## src/rtl/bus_arbiter_rr.sv

```systemverilog
// bus_arbiter_rr: round-robin arbiter sharing the internal CPU bus among NUM_REQ sources.
//
// Ports:
//   clk        system clock, all state updates on the rising edge
//   clr        synchronous active-high reset, has priority over everything
//   req        per-source level request, held for the duration of the transfer
//   gnt        registered one-hot grant, all-zero when the bus is idle
//   gnt_idx    registered binary index of the granted source, 0 when idle
//   gnt_valid  high while any grant is active (== |gnt)
//   rotate_ptr round-robin search start index (debug visibility)
//
// Optional feature: define ARB_TIMEOUT_EN to force rotation after MAX_HOLD
// consecutive grant cycles when another source is waiting.
module bus_arbiter_rr #(
    parameter int NUM_REQ  = 32,
    parameter int IDX_W    = 5,
    parameter int MAX_HOLD = 16
) (
    input  logic               clk,
    input  logic               clr,
    input  logic [NUM_REQ-1:0] req,
    output logic [NUM_REQ-1:0] gnt,
    output logic [IDX_W-1:0]   gnt_idx,
    output logic               gnt_valid,
    output logic [IDX_W-1:0]   rotate_ptr
);
    typedef enum logic {IDLE, GRANT} state_t;
    state_t state, state_nxt;
    logic [NUM_REQ-1:0] elig;
    logic [IDX_W-1:0]   sel;
    logic               found;
    logic               owner_req;
    logic               expire;
    logic               keep;
    logic               issue;
`ifdef ARB_TIMEOUT_EN
    localparam logic [7:0] HOLD_MAX = 8'(MAX_HOLD);
    logic [7:0] hold_cnt;
    assign expire = hold_cnt >= HOLD_MAX;
`else
    assign expire = 1'b0;
`endif
    assign owner_req = |(req & gnt);
    // The owner is masked out so a re-arbitration always rotates away from it.
    assign elig = (state == GRANT) ? (req & ~gnt) : req;
    // Walk downward so the candidate closest to rotate_ptr is written last and wins.
    always_comb begin
        sel   = '0;
        found = 1'b0;
        for (int i = NUM_REQ - 1; i >= 0; i--) begin
            int k;
            k = int'(rotate_ptr) + i;
            k = (k >= NUM_REQ) ? k - NUM_REQ : k;
            if (elig[k[IDX_W-1:0]]) begin
                sel   = k[IDX_W-1:0];
                found = 1'b1;
            end
        end
    end
    // Owner keeps the bus while requesting, unless timed out with someone waiting.
    always_comb begin
        keep      = (state == GRANT) && owner_req && (!expire || !found);
        issue     = found && !keep;
        state_nxt = (keep || issue) ? GRANT : IDLE;
    end
    always_ff @(posedge clk) begin
        if (clr) begin
            state      <= IDLE;
            gnt        <= '0;
            gnt_idx    <= '0;
            gnt_valid  <= 1'b0;
            rotate_ptr <= '0;
        end else begin
            state <= state_nxt;
            if (issue) begin
                gnt        <= {{(NUM_REQ-1){1'b0}}, 1'b1} << sel;
                gnt_idx    <= sel;
                gnt_valid  <= 1'b1;
                rotate_ptr <= (sel == IDX_W'(NUM_REQ - 1)) ? '0 : sel + 1'b1;
            end else if (!keep) begin
                gnt       <= '0;
                gnt_idx   <= '0;
                gnt_valid <= 1'b0;
            end
        end
    end
`ifdef ARB_TIMEOUT_EN
    // Counts consecutive owner cycles; stops at MAX_HOLD when nobody else waits.
    always_ff @(posedge clk) begin
        if (clr)
            hold_cnt <= '0;
        else if (issue)
            hold_cnt <= 8'd1;
        else if (keep)
            hold_cnt <= (expire || hold_cnt == 8'hFF) ? hold_cnt : hold_cnt + 8'd1;
        else
            hold_cnt <= '0;
    end
`endif
endmodule

```

## config.mk

```make
export PLATFORM = asap7
export DESIGN_NAME = bus_arbiter_rr
export DESIGN_NICKNAME = d
export VERILOG_FILES = /design/src/rtl/bus_arbiter_rr.sv
export SDC_FILE = /design/constraint.sdc
export NUM_CORES = 1
export LEC_CHECK = 0
export BUFFER_PORTS_ARGS = -buffer_cell BUFx2_ASAP7_75t_R
export CORE_UTILIZATION = 55
export CORNER = TC
export CTS_BUF_LIST = BUFx16f_ASAP7_75t_R
export DETAILED_ROUTE_END_ITERATION = 16
export PLACE_DENSITY_LB_ADDON = 0.12
export SETUP_SLACK_MARGIN = 15.0
export SLEW_MARGIN = 10
export SYNTH_ARGS = -nofsm -noshare
export SYNTH_HDL_FRONTEND = slang
export SYNTH_SLANG_ARGS = --single-unit
export TNS_END_PERCENT = 1
```

## constraint.sdc

```tcl
# times in ps, capacitances in fF
create_clock -name clk -period 1125 [get_ports clk]
set_input_delay 112.5 -clock clk [delete_from_list [all_inputs] [get_ports clk]]
set_output_delay 112.5 -clock clk [all_outputs]
set_load 5 [all_outputs]
```

Yosys cells after proc, flatten, opt, wreduce, memory -nomap -nowiden
Cells that the tools add are included.
{"block": "word_totals", "reg_bits": 44, "out_inout_bits": 43}
{"block": "classes", "addsub": 64, "order_cmp": 64, "eq_ne": 2, "n_shift": 1, "mux": 169, "bitwise_logic": 3, "n_reduce_logical": 5}
{"cell": "$mux W5", "n": 67}
{"cell": "$lt A5 B6 Y1 const B", "n": 32}
{"cell": "$ge A6 B6 Y1 const B", "n": 31}
{"cell": "$bmux W1 S5", "n": 32}
{"cell": "$sub A5 B1 Y5 const B", "n": 32}
{"cell": "$add A5 B5 Y6 const B", "n": 16}
{"cell": "$mux W32", "n": 3}
{"cell": "$mux W1", "n": 67}
{"cell": "$and A32 B32 Y32", "n": 2}
{"cell": "$add A5 B4 Y6 const B", "n": 8}
{"cell": "$not A32 Y32", "n": 1}
{"cell": "$reduce_or A32 Y1", "n": 1}
{"cell": "$shl A1 B5 Y32 const A", "n": 1}
{"cell": "$add A5 B3 Y6 const B", "n": 4}
{"cell": "$add A5 B2 Y6 const B", "n": 2}
{"cell": "$add A5 B1 Y6 const B", "n": 1}
{"cell": "$ge A5 B6 Y1 const B", "n": 1}
{"cell": "$add A5 B1 Y5 const B", "n": 1}
{"cell": "$eq A5 B5 Y1 const B", "n": 1}
{"cell": "$logic_and A1 B1 Y1", "n": 2}
{"cell": "$ne A2 B2 Y1 const B", "n": 1}
{"cell": "$logic_not A1 Y1", "n": 1}
{"cell": "$logic_or A1 B1 Y1", "n": 1}

Longest topological paths before layout
Gate-level depths: netlist (run 1).
{"block": "depth", "word_depth": 40, "mapped_depth": 19}

Worst setup path after synthesis (run 1)
No wires, ideal clock.
{"block": "synth_timing", "path_kind": "register -> register", "startpoint": "register rotate_ptr[2]", "endpoint": "register rotate_ptr[4]", "t_arrival_ps": 633.6, "t_required_ps": 1104.4, "path_slack_ps": 470.8, "path_stages_with_launch": 17, "n_path_buf": 2, "period_less_slack_ps": 654.2, "path_cell_list": "DFFHQNx1 > BUFx3 > BUFx3 > AND3x1 > XNOR2x2 > OA211x2 > OR4x1 > OR4x1 > OA211x2 > OA211x2 > OR3x1 > AO21x1 > OA211x2 > OA21x2 > OR5x1 > XNOR2x2 > AOI21x1"}
{"block": "synth_between", "elab_chain_len": 39}
{"item": "start: declaration", "line_no": "25", "text": "output logic [IDX_W-1:0] rotate_ptr"}
{"item": "start signal: assignment", "line_no": "79", "text": "rotate_ptr <= (sel == IDX_W'(NUM_REQ - 1)) ? '0 : sel + 1'b1;"}
{"item": "$add A5 B5 Y6", "line_no": "52", "text": "k = int'(rotate_ptr) + i;"}
{"item": "$sub A5 B1 Y5 / $ge A6 B6 Y1 (equally long branches)", "line_no": "53", "text": "k = (k >= NUM_REQ) ? k - NUM_REQ : k;"}
{"item": "$mux W5", "line_no": "53"}
{"item": "$bmux W1 S5", "line_no": "54", "text": "if (elig[k[IDX_W-1:0]]) begin"}
{"item": "$mux W1 (not written as such)", "line_no": "54"}
{"item": "$mux W5 (32 in series)", "line_no": "54"}
{"item": "$add A5 B1 Y5 / $eq A5 B5 Y1 (equally long branches)", "line_no": "79"}
{"item": "$mux W5", "line_no": "79"}
Several ways; a longest one is shown, not always the timed one. The select of a mux whose other input is x is not followed.
A chain may end at the register's enable or synchronous reset.

Worst setup path after layout (run 1)
{"block": "layout_timing", "startpoint": "register rotate_ptr[0]", "endpoint": "register rotate_ptr[3]"}
Same word-level chain as after synthesis.

==> metrics, run 1 <==
CP cell instances BUFx3 > XOR2x2 > AOI211x1 > AO221x1 > AO33x2 > AO221x1 > OA211x2 > OA211x2 > OR5x1 > NAND3x1 > AO21x1 > AOI21x1 > OR5x1 > AND2x2 > AO32x1; Setup violations, final 0; core area 222 sq um; final std cells w/o fill 1,224; R2R cell count 15; WL final 3.92 mm; CTS root buf BUFx16f; fraction of layout cells with a size suffix above 1 36.8%; fin crit period 844 ps; # clock sinks 44; YS warnings 1; Critical Path Max Stage Delay 106 ps; Worst Hold Path EP gnt[1]; first-pass GRT wire length 5.69 mm; vias in the first global route 10,000; Yosys reg bits 44; post-synthesis cell count 1,087; postcts setup bufs 0; I/O pin cnt 77; # nets final 1,147; max-cap viol count 0; die area 289 sq um; placed cells 1,216; M4 Resource Use GR 4.08%; flop2flop setup slack 281 ps; busiest grt layer M2; DR vias/cell 9.67; status finished clean; hold_buf cts 0; Die W 17.0 microns; Vias 11,800; port bufs 76; Crit-path slowest cell DFFHQNx2; TritonCTS clock tree built; clk_skew 2.78 ps; Layout area overhead 5.23%; die outline height 17.0 microns; Worst Hold Class reg -> reg; ANT nets after route 0; Rel. slew slack 29.6%; unrepaired setup endpoints after global routing false; Clk pin slew, worst setup/hold paths 12 ps; starting density of the core 55.6%; GR Layer Usage M3 33.0%; htree depth 2; Final Wtd Congestion 0.681; leading area contributor after synthesis DFFHQNx1; Required @ worst endpoint 1162 ps; DRT M2 WL 1.36 mm; pin count of the biggest net entering global routing 66; register area share after synthesis 10.4%; startpoint types flip-flop; Rows 55; worst-path fanout max 37; hpwl dp 3.12 mm; Synth Area per Inst 0.114 sq um; CP startpoint rotate_ptr[0]; most common cell in the netlist OR3x1; WP data arrival 882 ps; actual transition at the worst max-transition pin 225 ps; Setup TNS Final 0 ps; diodes inserted 0; Final Hold Fails 0; first-iteration detailed-routing DRC count 413; DRC Markers 0; CP Capture Type flip-flop; Synth Net Count 1,121; Worst-Skew Late Latency 42 ps; HP Start gnt[1]; Final Cycle Share 75.1%; Max clock buf depth 2; worst r2r src rotate_ptr[0]; Max Slew Vio Count 0; ys async rst share 0%; Reg-to-Reg End rotate_ptr[3]; number of CTS-inserted buffers 5; Synth top area share 10.4%; 1st-pass router iterations 4; GRT M2 Usage 36.5%; synth top area cells DFFHQNx1 10%, OA21x2 7.5%, OR3x1 7.5%, AOI211x1 6.7%, OA211x2 5.8%; GRT overflow 0; Commonest cells post-synth 106 x OR3x1, 91 x OA21x2, 79 x AND3x1; routed wl M3 1.94 mm; hold path depth 1; post-DR wirelength/cell 3.20 microns; Resize count post-CTS 0; Synth Flop Type DFFHQNx1; GRT Total Usage 15.9%; critical path type reg -> reg; synthesized area 124 sq um; Yosys cell types 40; FMAX 1180 MHz; M4 wire length 503 microns
## routing by layer
metal	part of all wire, %	vias up
M1	-	4241
M2	35	6453
M3	50	1041
M4	13	93
M5	2.8	2
M6	0.077	0
M7	0	-
## cell families (layout without fill, tap and decap cells)
group	Yosys count	after routing	synth area share (%)
flip-flops	44	44	10.4
AO/OA/AOI/OAI	451	451	46.0
AND/OR/NAND/NOR	421	421	31.8
XOR/XNOR	39	39	5.06
buffers and inverters	132	159	6.70
## placed cells by master (no fill, tap or decap), types with 47 or more instances in the layout
| master | n |
|---|---|
| AND2x2 | 55 |
| AOI211x1 | 47 |
| OA21x2 | 91 |
| AND3x1 | 79 |
| AO21x1 | 59 |
| INVx1 | 63 |
| NAND2x1 | 64 |
| BUFx2 | 76 |
| OA211x2 | 61 |
| OR3x1 | 106 |
## stage by stage
step	worst slack [ps]	util [%]	area (sq um)	hold slack (ps)
finish	281	58.5	130	64.7
floorplan	471	-	124	55.8
CTS	303	58.5	130	63.8
global route	271	58.5	130	66.1
detailed placement	306	57.6	128	63.1
global placement	314	57.6	128	62.2
## worst max-delay path, delay by kind of cell, from the launching register on
| family | cells | cell delay (ps) |
|---|---|---|
| simple gates | 4 | 164 |
| flops | 1 | 106 |
| compound gates | 9 | 381 |
| xor+xnor | 1 | 100 |
| buf+inv | 1 | 58 |
## registers in the layout, indices dropped and copies added, names as in the netlist
signal and count:
gnt 32, rotate_ptr 5, state 1, gnt_idx 5, gnt_valid 1
## worst max path at each step
stage,end
2_1_floorplan,rotate_ptr[4]
4_1_cts,rotate_ptr[3]
3_3_place_gp,gnt[31]
5_1_grt,rotate_ptr[3]
6_report,rotate_ptr[3]
3_5_place_dp,rotate_ptr[3]
## area by class of cell
cell class              count  area, sq um
clock buffers               6         1.92
clock inverters             2        0.190
fillers                  1270         92.1
inverters                  65         2.89
multi-input cells         911          102
flip-flops and latches     44         12.9
well taps                 110         3.21
repair buffers             86         6.47
Power of run 1 is not shown: default switching activity piles up to over one toggle a cycle in this logic, so the estimate is an artifact.
==> inputs of run 2 (changes only) <==
clock period = 800 ps   (was 1125 ps; I/O delays follow)
==> run 2 against run 1 <==
- sequential share of layout area decreased by 0.075 points
- clock-buffer cell count unchanged
- via count increased by 0.67%
- clock skew rose by 0.48 ps
- register-to-register slack got worse by 220 ps
- core utilization rose by 0.45 points
- critical endpoint unchanged
==> metrics, run 2 (synthesis gave the netlist of run 1 again) <==
Setup TNS Final 0 ps; DR vias/cell 9.64; pin count of the biggest net entering global routing 51; Regs by FF count gnt (32), gnt_idx (5), rotate_ptr (5); Rows 55; M4 wire length 516 microns; number of CTS-inserted buffers 5; Fin Hold WS 64.9 ps; Final Wtd Congestion 0.693; Largest Register gnt; CTS root buf BUFx16f; actual transition at the worst max-transition pin 178 ps; Layout area overhead 6.03%; final std cells w/o fill 1,235; worst r2r src rotate_ptr[2]; Worst Hold Class reg -> reg; WP data arrival 773 ps; first-pass GRT wire length 5.66 mm; postcts setup bufs 0; R2R cell count 15; Worst-Skew Late Latency 42 ps; GRT Total Usage 15.9%; vias in the first global route 9,756; fin crit period 737 ps; Clk pin slew, worst setup/hold paths 11 ps; status finished clean; Max Slew Vio Count 0; fraction of layout cells with a size suffix above 1 37.3%; Final Hold Fails 0; diodes inserted 0; WL final 3.94 mm; unrepaired setup endpoints after global routing false; Required @ worst endpoint 836 ps; core area 222 sq um; most common cell after layout, fill and taps aside OR3x1; Critical path destination rotate_ptr[3]; startpoint types flip-flop; DRT M2 WL 1.34 mm; 1st-pass router iterations 4; TritonCTS clock tree built; placed cells 1,227; # nets final 1,158; Final Cycle Share 92.2%; Rel. slew slack 44.3%; Setup violations, final 0; die area 289 sq um; commonest cells after routing, fill and taps aside 106 x OR3x1, 91 x OA21x2, 79 x AND3x1; first-iteration detailed-routing DRC count 376; Max clock buf depth 2; Die W 17.0 microns; DRC Markers 0; starting density of the core 55.6%; post-DR wirelength/cell 3.19 microns; hpwl dp 3.23 mm; flop2flop setup slack 63 ps; # clock sinks 44; die outline height 17.0 microns; htree depth 2; FMAX 1360 MHz; critical path type reg -> reg; Vias 11,900; highest routed layer M6; I/O pin cnt 77; clk_skew 3.26 ps; worst-path fanout max 21; Resize count post-CTS 0; max-cap viol count 0; port bufs 76; Largest register FFs 32; routed wl M3 1.98 mm; GRT overflow 0; ANT nets after route 0; CP Capture Type flip-flop; CP startpoint rotate_ptr[2]; Reg-to-Reg End rotate_ptr[3]; hold_buf cts 0
## run 2: cell count changes in the layout (fill, tap and decap cells not counted), sizes merged
| cell | change |
|---|---|
| BUF | +11 |
## run 2: how the worst min path moves through the flow
stage | start | end | slack (ps) | cells after the start
2_1_floorplan | gnt[1] | gnt[1] | 56 | 1
5_1_grt | gnt[29] | gnt[29] | 65 | 1
3_5_place_dp | gnt[5] | gnt[5] | 62 | 1
4_1_cts | gnt[5] | gnt[5] | 63 | 1
6_report | gnt[29] | gnt[29] | 65 | 1
3_3_place_gp | gnt[5] | gnt[5] | 63 | 1
## run 2: area by class of cell
| cell class | instances | area [sq um] |
|---|---|---|
| multi-input combinational | 911 | 102 |
| inverter | 65 | 2.89 |
| clock buffer | 6 | 1.92 |
| clock inverter | 2 | 0.102 |
| sequential | 44 | 12.9 |
| tap | 110 | 3.21 |
| timing repair buffer | 97 | 7.55 |
| fill | 1232 | 91.1 |
## run 2: metrics by stage
| stage | setup WS [ps] | area, sq um | util, % |
|---|---|---|---|
| 4_1_cts | 79.4 | 131 | 59.0 |
| 3_3_place_gp | 83.5 | 129 | 58.1 |
| 3_5_place_dp | 81.2 | 129 | 58.1 |
| 2_1_floorplan | 146 | 124 | - |
| 6_report | 62.7 | 131 | 59.0 |
| 5_1_grt | 53.7 | 131 | 59.0 |
## run 2: routing by layer
| metal | up-vias | global-route usage (%) |
|---|---|---|
| M7 | - | 0 |
| M3 | 1046 | 33.6 |
| M1 | 4263 | - |
| M6 | 0 | 0 |
| M5 | 2 | 2.65 |
| M2 | 6491 | 37.6 |
| M4 | 107 | 2.80 |
## run 2: critical path, cell delays in order (launching register included)
cell      delay, ps
DFFHQNx2         99
OR3x1            69
AND3x1           45
AO22x1           44
OA211x2          37
OR4x1            50
OR4x1            51
OA211x2          36
OA211x2          36
OR3x1            29
AO21x1           23
OA211x2          42
OA21x2           35
OR5x1            65
AND2x2           30
AO32x1           29
Power of run 2 is left out for the same reason.
==> inputs of run 3 (changes only) <==
CTS_BUF_LIST = default   (was BUFx16f_ASAP7_75t_R)
==> run 3 against run 2 <==
- clock skew is 1.3 ps higher
- sequential share of layout area is 0.061 points higher
- critical path type unchanged
- via count is 0.14% higher
- first-iteration DRC count is 11% higher
- die area stayed put
- design area is 0.61% lower
- clock-buffer cell count is 2 higher
==> metrics, run 3 (synthesis gave the netlist of run 1 again) <==
CP cell instances OR3x1 > AND3x1 > AO22x1 > OA211x2 > OR4x1 > OR4x1 > OA211x2 > OA211x2 > OR3x1 > AO21x1 > OA211x2 > OA21x2 > OR5x1 > AND2x2 > AO32x1; # clock sinks 44; Rows 55; Final Hold Fails 0; max-cap viol count 0; flop2flop setup slack 62 ps; vias in the first global route 9,744; WP data arrival 795 ps; HP Start clr; routed wl M3 1.97 mm; M4 wire length 529 microns; DRT M2 WL 1.33 mm; Largest register FFs 32; die outline height 17.0 microns; Largest Register gnt; CP most frequent cell OA211x2; GRT overflow 0; fin crit period 738 ps; startpoint types flip-flop; post-DR wirelength/cell 3.19 microns; most common cell after layout, fill and taps aside OR3x1; CP Capture Type flip-flop; actual transition at the worst max-transition pin 175 ps; critical path type reg -> reg; Worst Hold Path EP gnt[3]; Rel. slew slack 45.3%; WL final 3.94 mm; hold_buf cts 0; WP buf/inv 0; commonest cells after routing, fill and taps aside 106 x OR3x1, 91 x OA21x2, 79 x AND3x1; first-pass GRT wire length 5.65 mm; DRC Markers 0; GRT Total Usage 15.9%; Critical Path Max Stage Delay 104 ps; core area 222 sq um; Clk pin slew, worst setup/hold paths 26 ps; Layout area overhead 5.38%; first-iteration detailed-routing DRC count 416; Worst-Skew Late Latency 59 ps; 1st-pass router iterations 5; htree depth 2; I/O pin cnt 77; unrepaired setup endpoints after global routing false; Crit-path slowest cell DFFHQNx2; Max clock buf depth 2; worst-path fanout max 21; Resize count post-CTS 0; hpwl dp 3.23 mm; Final Cycle Share 92.2%; Vias 11,900; pin count of the biggest net entering global routing 51; Setup violations, final 0; FMAX 1360 MHz; Worst Hold Class in -> reg; Reg-to-Reg End rotate_ptr[3]; Regs by FF count gnt (32), gnt_idx (5), rotate_ptr (5); Max Slew Vio Count 0; number of CTS-inserted buffers 5; R2R cell count 15; ANT nets after route 0; Final Wtd Congestion 0.693; highest routed layer M7; port bufs 76; # nets final 1,158; CP delay by family, top simple AND/OR/NAND/NOR gates; postcts setup bufs 0; hold path depth 2; worst r2r src rotate_ptr[2]; Setup TNS Final 0 ps; diodes inserted 0; die area 289 sq um; CTS root buf BUFx4; Die W 17.0 microns; fraction of layout cells with a size suffix above 1 37.4%; Required @ worst endpoint 857 ps; DR vias/cell 9.66; status finished clean; TritonCTS clock tree built; starting density of the core 55.6%; clk_skew 4.53 ps
[run 3: changes by cell type in the layout (fill, tap and decap cells not counted), sizes merged]
cell,change
BUF,+2
INV,-2
[run 3: cell type report]
cell class / count / area (sq um)
Multi-Input combinational cell: 911 / 102
Fill cell: 1249 / 91.9
Sequential cell: 44 / 12.9
Timing Repair Buffer: 97 / 7.55
Tap cell: 110 / 3.21
Inverter: 65 / 2.89
Clock buffer: 8 / 1.22
[run 3: worst max-delay path by stage]
stage / from / to / depth (start not counted)
4_1_cts: rotate_ptr[2] / rotate_ptr[3] / 15
3_5_place_dp: rotate_ptr[2] / rotate_ptr[3] / 15
6_report: rotate_ptr[2] / rotate_ptr[3] / 15
2_1_floorplan: rotate_ptr[2] / rotate_ptr[4] / 16
3_3_place_gp: rotate_ptr[2] / gnt[15] / 15
5_1_grt: rotate_ptr[2] / rotate_ptr[3] / 15
[run 3: stage by stage]
| step | utilization [%] | instance area [sq um] | setup slack (ps) | std cells | hold WS [ps] |
|---|---|---|---|---|---|
| floorplan | - | 124 | 146 | 1087 | 55.8 |
| finish | 58.6 | 130 | 62.1 | 1235 | 59.3 |
| detailed placement | 58.1 | 129 | 81.2 | 1227 | 62.3 |
| global placement | 58.1 | 129 | 83.5 | 1227 | 62.9 |
| CTS | 58.6 | 130 | 77.9 | 1235 | 57.3 |
| global route | 58.6 | 130 | 53.1 | 1235 | 58.7 |
[run 3: worst register-to-register path, delay by kind of cell, from the launching register on]
kind | cells | stage delay [ps]
simple gates | 7 | 350
compound gates | 8 | 283
flops | 1 | 104
[run 3: layer usage]
metal	vias to the layer above	GRT usage, %
M5	4	2.65
M2	6449	37.7
M4	114	2.76
M1	4263	-
M6	2	0
M3	1094	33.5
M7	-	0
Power of run 3 is left out for the same reason.
